### config.mk
export PLATFORM = ihp-sg13g2
export DESIGN_NAME = sbox6_layer_seq
export DESIGN_NICKNAME = d
export VERILOG_FILES = /design/src/rtl/sbox6_layer_seq.sv
export SDC_FILE = /design/constraint.sdc
export NUM_CORES = 1
export LEC_CHECK = 0
export CAP_MARGIN = 20
export CORE_ASPECT_RATIO = 1.1
export CORE_MARGIN = 22
export CORE_UTILIZATION = 56
export CTS_CLUSTER_SIZE = 7
export DETAILED_ROUTE_END_ITERATION = 7
export DONT_BUFFER_PORTS = 1
export GPL_ROUTABILITY_DRIVEN = 0
export PLACE_DENSITY = 0.75
export SLEW_MARGIN = 20
export SYNTH_ARGS = -nofsm -noshare
export SYNTH_HDL_FRONTEND = slang
export SYNTH_SLANG_ARGS = --single-unit
### constraint.sdc
create_clock -name clk -period 2 [get_ports clk]
set_input_delay 0 -clock clk [delete_from_list [all_inputs] [get_ports clk]]
set_output_delay 0 -clock clk [all_outputs]
set_load 0.02 [all_outputs]
### src/rtl/sbox6_layer_seq.sv
// sbox6_layer_seq: applies the 6-bit power-13 S-box to every 6-bit lane of a
// wide state. One S-box instance is shared across the lanes, one lane per cycle.
// Field: GF(2^6) with reduction polynomial x^6 + x + 1, so S(x) = x^13 there.
//
// Handshake: a transfer happens on a rising clk edge where valid and ready are
// both high. The producer holds data stable while valid is high and ready is
// low. in_ready is high only in IDLE. out_valid is high only in DONE, and
// out_data stays stable until the transfer completes.
module sbox6_layer_seq #(
  parameter int LANES = 8,
  parameter int PIPE  = 0
) (
  input  logic                 clk,
  input  logic                 rst,
  input  logic                 in_valid,
  output logic                 in_ready,
  input  logic [6*LANES-1:0]   in_data,
  input  logic [LANES-1:0]     in_mask,
  output logic                 out_valid,
  input  logic                 out_ready,
  output logic [6*LANES-1:0]   out_data,
  output logic                 busy
);

  localparam int W  = 6 * LANES;
  localparam int CW = $clog2(LANES + 2);
  localparam logic [CW-1:0] LANES_C = CW'(LANES);
  localparam logic [CW-1:0] LAST_M1 = CW'(LANES + PIPE - 1);

  typedef enum logic [1:0] {IDLE, RUN, DONE} state_e;

  // Carry-less 6x6 product followed by reduction by x^6 + x + 1.
  function automatic logic [5:0] gf_mul(input logic [5:0] a, input logic [5:0] b);
    logic [10:0] p;
    p = '0;
    for (int i = 0; i < 6; i++) begin
      if (b[i]) p = p ^ ({5'b0, a} << i);
    end
    for (int i = 10; i >= 6; i--) begin
      if (p[i]) p = p ^ (11'h043 << (i - 6));
    end
    return p[5:0];
  endfunction

  // x^13 = x^8 * x^4 * x, built from three squarings and two products.
  function automatic logic [5:0] sbox(input logic [5:0] x);
    logic [5:0] x2, x4, x8, x12;
    x2  = gf_mul(x, x);
    x4  = gf_mul(x2, x2);
    x8  = gf_mul(x4, x4);
    x12 = gf_mul(x8, x4);
    return gf_mul(x12, x);
  endfunction

  state_e          state_q, state_d;
  logic [W-1:0]    sh_q, sh_d;
  logic [LANES-1:0] mk_q, mk_d;
  logic [CW-1:0]   iss_q, iss_d;
  logic [CW-1:0]   wb_q, wb_d;
  logic [5:0]      pipe_q, pipe_d;
  logic [W-1:0]    out_q, out_d;
  logic            in_ready_q, in_ready_d;
  logic            out_valid_q, out_valid_d;
  logic            busy_q, busy_d;

  logic [5:0]      lane_in;
  logic [5:0]      lane_sub;
  logic [5:0]      wb_lane;

  // Shared S-box on the low lane; the lane bypasses it when its mask bit is 0.
  always_comb begin
    lane_in  = sh_q[5:0];
    lane_sub = mk_q[0] ? sbox(lane_in) : lane_in;
    wb_lane  = (PIPE != 0) ? pipe_q : lane_sub;
  end

  // Next-state logic: capture in IDLE, rotate/substitute in RUN, hold in DONE.
  // With PIPE=1 the first write-back carries a stale lane into the top slot;
  // the extra (LANES+1)th rotation pushes it out the bottom again.
  always_comb begin
    state_d     = state_q;
    sh_d        = sh_q;
    mk_d        = mk_q;
    iss_d       = iss_q;
    wb_d        = wb_q;
    pipe_d      = pipe_q;
    out_d       = out_q;
    in_ready_d  = in_ready_q;
    out_valid_d = out_valid_q;
    busy_d      = busy_q;
    case (state_q)
      IDLE: begin
        if (in_valid && in_ready_q) begin
          sh_d       = in_data;
          mk_d       = in_mask;
          iss_d      = '0;
          wb_d       = '0;
          pipe_d     = '0;
          state_d    = RUN;
          in_ready_d = 1'b0;
          busy_d     = 1'b1;
        end
      end
      RUN: begin
        sh_d = {wb_lane, sh_q[W-1:6]};
        if (iss_q != LANES_C) begin
          mk_d   = {mk_q[0], mk_q[LANES-1:1]};
          iss_d  = iss_q + CW'(1);
          pipe_d = lane_sub;
        end
        wb_d = wb_q + CW'(1);
        if (wb_q == LAST_M1) begin
          state_d     = DONE;
          out_d       = {wb_lane, sh_q[W-1:6]};
          out_valid_d = 1'b1;
        end
      end
      DONE: begin
        if (out_ready) begin
          state_d     = IDLE;
          out_valid_d = 1'b0;
          busy_d      = 1'b0;
          in_ready_d  = 1'b1;
        end
      end
      default: begin
        state_d     = IDLE;
        out_valid_d = 1'b0;
        busy_d      = 1'b0;
        in_ready_d  = 1'b1;
      end
    endcase
  end

  // State and datapath registers; reset aborts any operation in flight.
  always_ff @(posedge clk or posedge rst) begin
    if (rst) begin
      state_q     <= IDLE;
      sh_q        <= '0;
      mk_q        <= '0;
      iss_q       <= '0;
      wb_q        <= '0;
      pipe_q      <= '0;
      out_q       <= '0;
      in_ready_q  <= 1'b1;
      out_valid_q <= 1'b0;
      busy_q      <= 1'b0;
    end else begin
      state_q     <= state_d;
      sh_q        <= sh_d;
      mk_q        <= mk_d;
      iss_q       <= iss_d;
      wb_q        <= wb_d;
      pipe_q      <= pipe_d;
      out_q       <= out_d;
      in_ready_q  <= in_ready_d;
      out_valid_q <= out_valid_d;
      busy_q      <= busy_d;
    end
  end

  assign in_ready  = in_ready_q;
  assign out_valid = out_valid_q;
  assign out_data  = out_q;
  assign busy      = busy_q;

endmodule

[After elaboration in Yosys (flattened, before gate mapping)]
Cells that the tools add are included.
Cells by class
  $add $sub $neg: 2
  equal/unequal tests: 8
  mux-type cells: 77
  bitwise operators: 52
  reductions and logical operators: 9
Operator list (count)
  two-way mux 11 bit: 25
  one-hot mux 48 bit (2 select lines): 1
  two-way mux 6 bit: 11
  bitwise XOR 11 x 10 -> 11 bit: 5
  bitwise XOR 11 bit: 5
  bitwise XOR 11 x 8 -> 11 bit: 5
  bitwise XOR 11 x 9 -> 11 bit: 5
  NOT 2 bit: 25
  two-way mux 48 bit: 1
  bitwise XOR 6 x 7 -> 7 bit: 5
  two-way mux 4 bit: 7
  two-way mux 5 bit: 5
  two-way mux 2 bit: 8
  two-way mux 8 bit: 2
  one-hot mux 4 bit (2 select lines): 2
  one-hot mux 8 bit (2 select lines): 1
  two-way mux 3 bit: 5
  AND reduction 3 bit: 4
  one-hot mux 1 bit (3 select lines): 3
  adder 4 x 1 -> 4 bit (second input constant): 2
  != test 2 bit (second input constant): 4
  one-hot mux 2 bit (3 select lines): 1
  two-way mux 1 bit: 5
  == test 4 x 3 -> 1 bit (second input constant): 1
  other kinds (8): 10
Word-level totals
  register bits after elaboration: 117
  input port bits: 60
  output and inout bits: 51
  word-level logic and storage cells: 157

[Longest topological paths before layout]
Gate-level depths: netlist (run 1).
  depth in word-level cells: 107
  depth in mapped cells: 10
  gate-level depth less buffers: 7

[Worst setup path after synthesis (run 1)]
No wires, ideal clock.
  path type: register -> register
  start: register sh_q[5]
  end: register sh_q[42]
  setup time: 0.130 ns
  arrival time: 1.046 ns
  required time: 1.870 ns
  path slack: 0.824 ns
  stages on the path, launching flop included: 9
  path buffers: 1
  period minus slack after synthesis: 1.176 ns
  cell sequence: dfrbpq_1 buf_16 or2_1 a22oi_1 a21o_1 nand4_1 and3_1 nor4_2 a22oi_1
On the way
  longest elaborated chain between the ends: 81
  elaborated cells between the ends (all ways): 103
  those cells by class: mux: 57; bitwise: 46
RTL lines
  start: declaration: line 56  | logic [W-1:0] sh_q, sh_d;
  start signal: assignment: line 139  | sh_q <= '0;
  start signal: assignment: line 150  | sh_q <= sh_d;
  bitwise XOR 6 x 7 -> 7 bit: line 37  | if (b[i]) p = p ^ ({5'b0, a} << i);
  two-way mux 11 bit: line 37
  bitwise XOR 11 x 8 -> 11 bit: line 37
  two-way mux 11 bit: line 37
  bitwise XOR 11 x 9 -> 11 bit: line 37
  two-way mux 11 bit: line 37
  bitwise XOR 11 x 10 -> 11 bit: line 37
  two-way mux 11 bit: line 37
  (+65 left out)
  two-way mux 6 bit: line 40  | if (p[i]) p = p ^ (11'h043 << (i - 6));
  two-way mux 5 bit: line 40
  two-way mux 4 bit: line 40
  two-way mux 3 bit: line 40
  NOT 2 bit (no line)
  two-way mux 2 bit (*): line 40
  two-way mux 6 bit (*): line 73  | lane_sub = mk_q[0] ? sbox(lane_in) : lane_in;
  one-hot mux 48 bit (2 select lines) (*): line 91  | case (state_q)
Mark *: on every way between the ends. The rest lies on a longest branch, timed or not.
A chain may end at the register's enable or synchronous reset.

[Final worst setup path (run 1)]
  start: register sh_q[4]
  end: register sh_q[42]
On the way
  longest elaborated chain between the ends: 79
  elaborated cells between the ends (all ways): 103
  those cells by class: mux: 57; bitwise: 46
RTL lines (line)
  bitwise XOR 11 x 8 -> 11 bit / two-way mux 11 bit (equally long branches): 37
  two-way mux 11 bit / bitwise XOR 11 bit (equally long branches): 37
  bitwise XOR 11 x 9 -> 11 bit / two-way mux 11 bit (equally long branches): 37
  two-way mux 11 bit / two-way mux 6 bit (equally long branches): 37, 40
  bitwise XOR 11 x 10 -> 11 bit / two-way mux 5 bit (equally long branches): 37, 40
  two-way mux 11 bit / two-way mux 4 bit (equally long branches): 37, 40
  bitwise XOR 11 bit (tied with other cells): 37
  two-way mux 11 bit (tied with other cells): 37
  (+63 left out)
  two-way mux 6 bit: 40
  two-way mux 5 bit: 40
  two-way mux 4 bit: 40
  two-way mux 3 bit: 40
  NOT 2 bit (no line)
  two-way mux 2 bit (*): 40
  two-way mux 6 bit (*): 73
  one-hot mux 48 bit (2 select lines) (*): 91
Marked as above.

==> impl_metrics.yaml, run 1 <==
sta:
  post-route-min-period_ps: 1600
  rsz0062_at_grt: "false"
  slew_viol_final: 0
  fin_crit_sh: 0.800
  final-setup-viol-count: 0
  slew_headroom: 0.782
  hold_violations: 0
  fmax_mhz: 625
  drv_fanout: 1
  finClkSkew_ps: 9.83
  worstMarginPinSlew_ps: 546
  fin_setup_tns_ps: 0
die:
  start_util: 0.566
  core_sq_um: 19800
  die_x_um: 179
  ios: 111
  std_cell_rows: 39
  die_h_um: 192
  floorplan.die_area_sq_um: 34400
  taps: 0
detailed_routing:
  vias_per_cell: 6.68
  wire_per_inst_um: 30.0
  num_vias: 5417
  drt_iter0_markers: 382
  ant_nets: 0
  wl_metal2_um: 12800
  routed-wl-metal3_um: 10300
  drc_errors: 0
  wl_um: 24300
  wl_metal4_um: 1200
  dr.pass1.iters: 5
logic_synthesis:
  syn-instance-count: 645
  synth_mux_area_frac: 0.0858
  synth_seq_cells: 117
  yosys.area.top_type: "dfrbpq_1"
  synth-seq-area-share: 0.511
  synth_flop_cell: "dfrbpq_1"
  synth.net_count: 705
  syn_area_per_cell_sq_um: 17.4
  synth_comb_area_leader: "simple AND/OR/NAND/NOR gates"
  yosys.area_share.simple: 0.172
  netlist_area_sq_um: 11200
  synth_cell_types: 37
  synth_common_cells: "117 x dfrbpq_1, 90 x o21ai_1, 79 x nand2_1"
  synth_compound_area_frac: 0.151
  synth_most_common_cell: "dfrbpq_1"
  synth_area_leaders: "dfrbpq_1 51%, mux2_1 8.6%, o21ai_1 7.3%, a21oi_1 5.3%, nand2_1 5.1%"
  synthXorXnorAreaFrac: 0.00389
  netlist.area_leader.share: 0.511
  ys_warn_count: 1
worst_setup_path:
  r2r_cells: 9
  crit_path_max_fanout: 8
  r2r_slack_ps: 400
  cp-end-kind: "flop"
  worst-setup-path-type: "reg2reg"
  cp_top_family: "simple AND/OR/NAND/NOR gates"
  r2r-end: "sh_q[42]$_DFFE_PP0P_"
  arrival_ps: 1840
  worstPathRequired_ps: 2240
  cp_num_buf_inv: 2
  cpPeakStageDelay_ps: 260
  rr_startpoint: "sh_q[4]$_DFFE_PP0P_"
  cp_slowest_cell: "dfrbpq_1"
  startpoint_type: "flop"
  crit_chain: "buf_1, buf_1, nand3b_1, and3_1, nor3_1, nor4_2, and3_1, nor4_2, a22oi_1"
hold_path:
  hp-class: "in2reg"
  min_from: "in_data[15]"
  min_path_cells: 3
  hold_end: "sh_q[15]$_DFFE_PP0P_"
outcome:
  violations: "max-fanout violations"
  outcome: "finished with violations"
clocking:
  cts-buffers-inserted: 49
  clk_pin_slew_ps: 20
  cts-root-buf: "buf_8"
  cts_tree: "done"
  cts.sinks: 117
  cts_resized: 0
  cts_setup_buffers: 0
  cts_buffer_depth: 3
  cts_htree_levels: 5
  clk_latency_ps: 360
  cts_hold_buf: 60
placed_design:
  hpwl_um: 17600
  io_buffer_count: 0
global_route:
  antenna_found_initial: 0
  grt-ovfl-total: 0
  grt_pass1_wl_um: 37400
  grt_max_degree: 17
  grtUsageTotal: 0.0967
  grt_pass1_vias: 5373
final_layout:
  fin_util: 0.693
  seqCellArea_sq_um: 5730
  fillCellCount: 852
  nNetsFinal: 862
  area_growth_pct: 22.6
  multi_input_area_sq_um: 4630
  drive_gt1_frac: 0.0974
  diodes: 0
job:
  cap_violations: 0
power:
  peakVddDrop_uv: 12200
  p_per_area_nw_per_um2: 851
  leakage_nw: 506
[layout make-up]
type / count / area share
Clock buffer: 49 / 0.110
Clock inverter: 11 / 0.00436
Inverter: 18 / 0.00779
Multi-Input combinational cell: 458 / 0.337
Sequential cell: 117 / 0.417
Timing Repair Buffer: 158 / 0.124
[worst max-delay path by stage]
stage	to	slack, ps	start	cells after the start
detailed placement	sh_q[42]$_DFFE_PP0P_	440	sh_q[4]$_DFFE_PP0P_	9
global placement	sh_q[42]$_DFFE_PP0P_	510	sh_q[4]$_DFFE_PP0P_	9
floorplan	busy$_DFFE_PP0P_	770	rst	1
CTS	sh_q[42]$_DFFE_PP0P_	440	sh_q[4]$_DFFE_PP0P_	9
finish	sh_q[42]$_DFFE_PP0P_	400	sh_q[4]$_DFFE_PP0P_	9
global route	sh_q[42]$_DFFE_PP0P_	290	sh_q[4]$_DFFE_PP0P_	9
[through the flow]
step	power, mW	hold WS, ps	setup WS, ps	area (sq um)	instances
2_1_floorplan	7.63	141	766	11200	645
3_3_place_gp	8.12	145	514	11200	691
3_5_place_dp	8.23	146	444	11200	691
4_1_cts	11.7	136	438	13700	811
5_1_grt	12.2	142	293	13700	811
6_report	11.7	164	400	13700	811
[worst reg2reg max path, stage delays in order (launching register included)]
cell and delay, ps:
dfrbpq_1 260, buf_1 180, buf_1 200, nand3b_1 140
and3_1 110, nor3_1 120, nor4_2 90, and3_1 110
nor4_2 180, a22oi_1 100
[layer usage]
layer | part of all wire | vias up | track usage
Metal5 | 0.00016 | - | 0
Metal4 | 0.049 | 2 | 0.00387
Metal3 | 0.42 | 209 | 0.145
Metal2 | 0.53 | 2575 | 0.251
Metal1 | - | 2631 | -
[layout by cell type (no fill, tap or decap), types with 2 or more instances in the layout]
master | netlist | routed
and3_1 | 4 | 4
nor2_2 | 4 | 4
o21ai_1 | 90 | 90
nor3_1 | 13 | 13
nand2b_2 | 2 | 2
buf_8 | 9 | 33
nand2_2 | 2 | 2
dlygate4sd3_1 | 0 | 60
a21o_1 | 5 | 5
nand2_1 | 79 | 79
a221oi_1 | 2 | 2
nand2b_1 | 11 | 11
inv_1 | 14 | 24
nand4_1 | 2 | 2
a22oi_1 | 16 | 16
buf_2 | 9 | 8
nor4_2 | 2 | 2
buf_16 | 4 | 16
xor2_1 | 2 | 2
nor2b_2 | 3 | 3
nor2_1 | 23 | 23
buf_1 | 23 | 90
a21oi_1 | 66 | 66
nor4_1 | 2 | 2
mux2_1 | 53 | 53
or2_1 | 4 | 4
nand3_1 | 13 | 13
inv_2 | 4 | 5
and2_1 | 46 | 46
nor2b_1 | 8 | 8
dfrbpq_1 | 117 | 117
[state kept, by name, indices dropped and copies added (netlist names)]
register / cells
out_data: 48
out_valid: 1
mk_q: 8
busy: 1
iss_q: 4
in_ready: 1
wb_q: 4
state_q: 2
sh_q: 48
[power breakdown]
part	total (mW)	internal [mW]	switching, mW
Combinational	2.90	1.24	1.66
Clock	3.31	2.38	0.925
Sequential	5.48	4.65	0.826
[kinds of logic after synthesis]
family | count (synthesis)
simple gates | 222
compound gates | 180
flops | 117
buf+inv | 70
mux | 53
xor+xnor | 3
Power figures use the tool's default switching activity.
==> run 2: changes to the inputs <==
CORE_UTILIZATION = 57   (was 56)
PLACE_DENSITY = 0.74   (was 0.75)
clock period = 1.6 ns   (was 2 ns; I/O delays follow)
==> run 2 against run 1 <==
The run still ends with max-fanout violations unresolved. Global-route usage up 0.43 points. Sequential share of layout area down 0.072 points. Wire length up 3.5%. Setup slack worse by 250 ps. Utilization up 2.5 points. Register-to-register slack worse by 250 ps. Critical endpoint unchanged.
==> impl_metrics.yaml, run 2 (synthesis results as in run 1) <==
outcome:
  outcome: "finished with violations"
  violations: "max-fanout violations"
sta:
  hold_violations: 0
  drv_fanout: 1
  fin_ws_ps: 147
  worstMarginPinSlew_ps: 296
  final-setup-viol-count: 0
  slew_viol_final: 0
  fmax_mhz: 688
  slew_headroom: 0.882
  post-route-min-period_ps: 1450
  fin_crit_sh: 0.908
  fin_setup_tns_ps: 0
  rsz0062_at_grt: "false"
  finClkSkew_ps: 7.45
placed_design:
  hpwl_um: 17800
  post-place-ws_ps: 112
  io_buffer_count: 0
worst_setup_path:
  worstPathRequired_ps: 1820
  cp-end-kind: "flop"
  startpoint_type: "flop"
  rr_startpoint: "sh_q[3]$_DFFE_PP0P_"
  r2r-end: "sh_q[42]$_DFFE_PP0P_"
  r2r_cells: 8
  arrival_ps: 1680
  crit_path_max_fanout: 8
  worst-setup-path-type: "reg2reg"
  r2r_slack_ps: 150
global_route:
  grt-ovfl-total: 0
  grt_max_degree: 17
  grt_pass1_wl_um: 38600
  grt_pass1_vias: 5435
  antenna_found_initial: 0
  grtUsageTotal: 0.101
detailed_routing:
  dr.pass1.iters: 5
  drc_errors: 0
  ant_nets: 0
  vias_per_cell: 6.75
  wl_um: 25100
  wire_per_inst_um: 31.1
  num_vias: 5460
  drt_iter0_markers: 486
hold_path:
  min_path_cells: 3
  hold_end: "sh_q[16]$_DFFE_PP0P_"
  hp-class: "in2reg"
  min_from: "in_data[16]"
clocking:
  cts-root-buf: "buf_8"
  cts_htree_levels: 5
  cts_buffer_depth: 3
  cts_setup_buffers: 0
  clk_pin_slew_ps: 20
  clk_latency_ps: 360
  cts-buffers-inserted: 49
  cts_tree: "done"
  cts.sinks: 117
final_layout:
  layout_common_cells: "117 x dfrbpq_1, 90 x o21ai_1, 81 x buf_1, 79 x nand2_1, 66 x a21oi_1"
  mostFrequentLayoutCell: "dfrbpq_1"
  area_growth_pct: 22.8
  diodes: 0
  nNetsFinal: 860
  drive_gt1_frac: 0.106
die:
  die_x_um: 178
  taps: 0
  floorplan.die_area_sq_um: 34000
  start_util: 0.585
  die_h_um: 191
  std_cell_rows: 38
  core_sq_um: 19200
  ios: 111
power:
  p_per_area_nw_per_um2: 1070
  leakage_nw: 464
  peakVddDrop_uv: 15000
job:
  cap_violations: 0
==> run 2: cell count changes in the layout (fill, tap and decap cells not counted), sizes merged <==
cell	delta
buf	-2
==> run 2: timing repair <==
item                       4_1_cts  5_1_grt
resized for setup                0        2
hold endpoints to repair        72        0
hold buffers                    60        0
setup endpoints to repair        0        2
==> run 2: metrics by stage <==
| step | hold WS, ps | instances | power [mW] | util | area (sq um) |
|---|---|---|---|---|---|
| 2_1_floorplan | 141 | 645 | 9.54 | - | 11200 |
| 3_3_place_gp | 147 | 689 | 10.2 | 0.585 | 11200 |
| 3_5_place_dp | 149 | 689 | 10.3 | 0.585 | 11200 |
| 4_1_cts | 142 | 809 | 14.6 | 0.718 | 13800 |
| 5_1_grt | 147 | 809 | 15.4 | 0.718 | 13800 |
| 6_report | 171 | 809 | 14.7 | 0.718 | 13800 |
==> run 2: worst max-delay path by stage <==
stage | start | endpoint | slack, ps | cells after the start
4_1_cts | sh_q[3]$_DFFE_PP0P_ | sh_q[42]$_DFFE_PP0P_ | 90 | 8
5_1_grt | sh_q[3]$_DFFE_PP0P_ | sh_q[42]$_DFFE_PP0P_ | 30 | 8
3_3_place_gp | sh_q[4]$_DFFE_PP0P_ | sh_q[42]$_DFFE_PP0P_ | 220 | 8
2_1_floorplan | rst | busy$_DFFE_PP0P_ | 370 | 1
3_5_place_dp | sh_q[3]$_DFFE_PP0P_ | sh_q[42]$_DFFE_PP0P_ | 110 | 8
6_report | sh_q[3]$_DFFE_PP0P_ | sh_q[42]$_DFFE_PP0P_ | 150 | 8
==> run 2: worst max-delay path, cell delays in order, from the launching register on <==
cell	delay, ps
dfrbpq_1	260
buf_2	160
nor2b_2	70
o21ai_1	110
a21o_1	140
nand4_1	170
and3_1	140
nor4_2	170
a22oi_1	100
==> run 2: report_power, final <==
group          total (mW)  switching [mW]  internal (mW)
registers            6.86            1.05           5.82
logic                3.70            2.13           1.57
clock network        4.13            1.15           2.98
total                14.7            4.33           10.4
==> run 2: area by class of cell <==
class,count,area [sq um]
Inverter,18,107
Clock buffer,49,1500
Sequential cell,117,5730
Timing Repair Buffer,156,1730
Clock inverter,11,59.9
Multi-Input combinational cell,458,4630
Fill cell,813,5410
==> run 2: per-layer routing <==
metal	track usage	wire length [um]
Metal2	0.272	13500
Metal3	0.144	10200
Metal5	0	0
Metal4	0.00321	1490
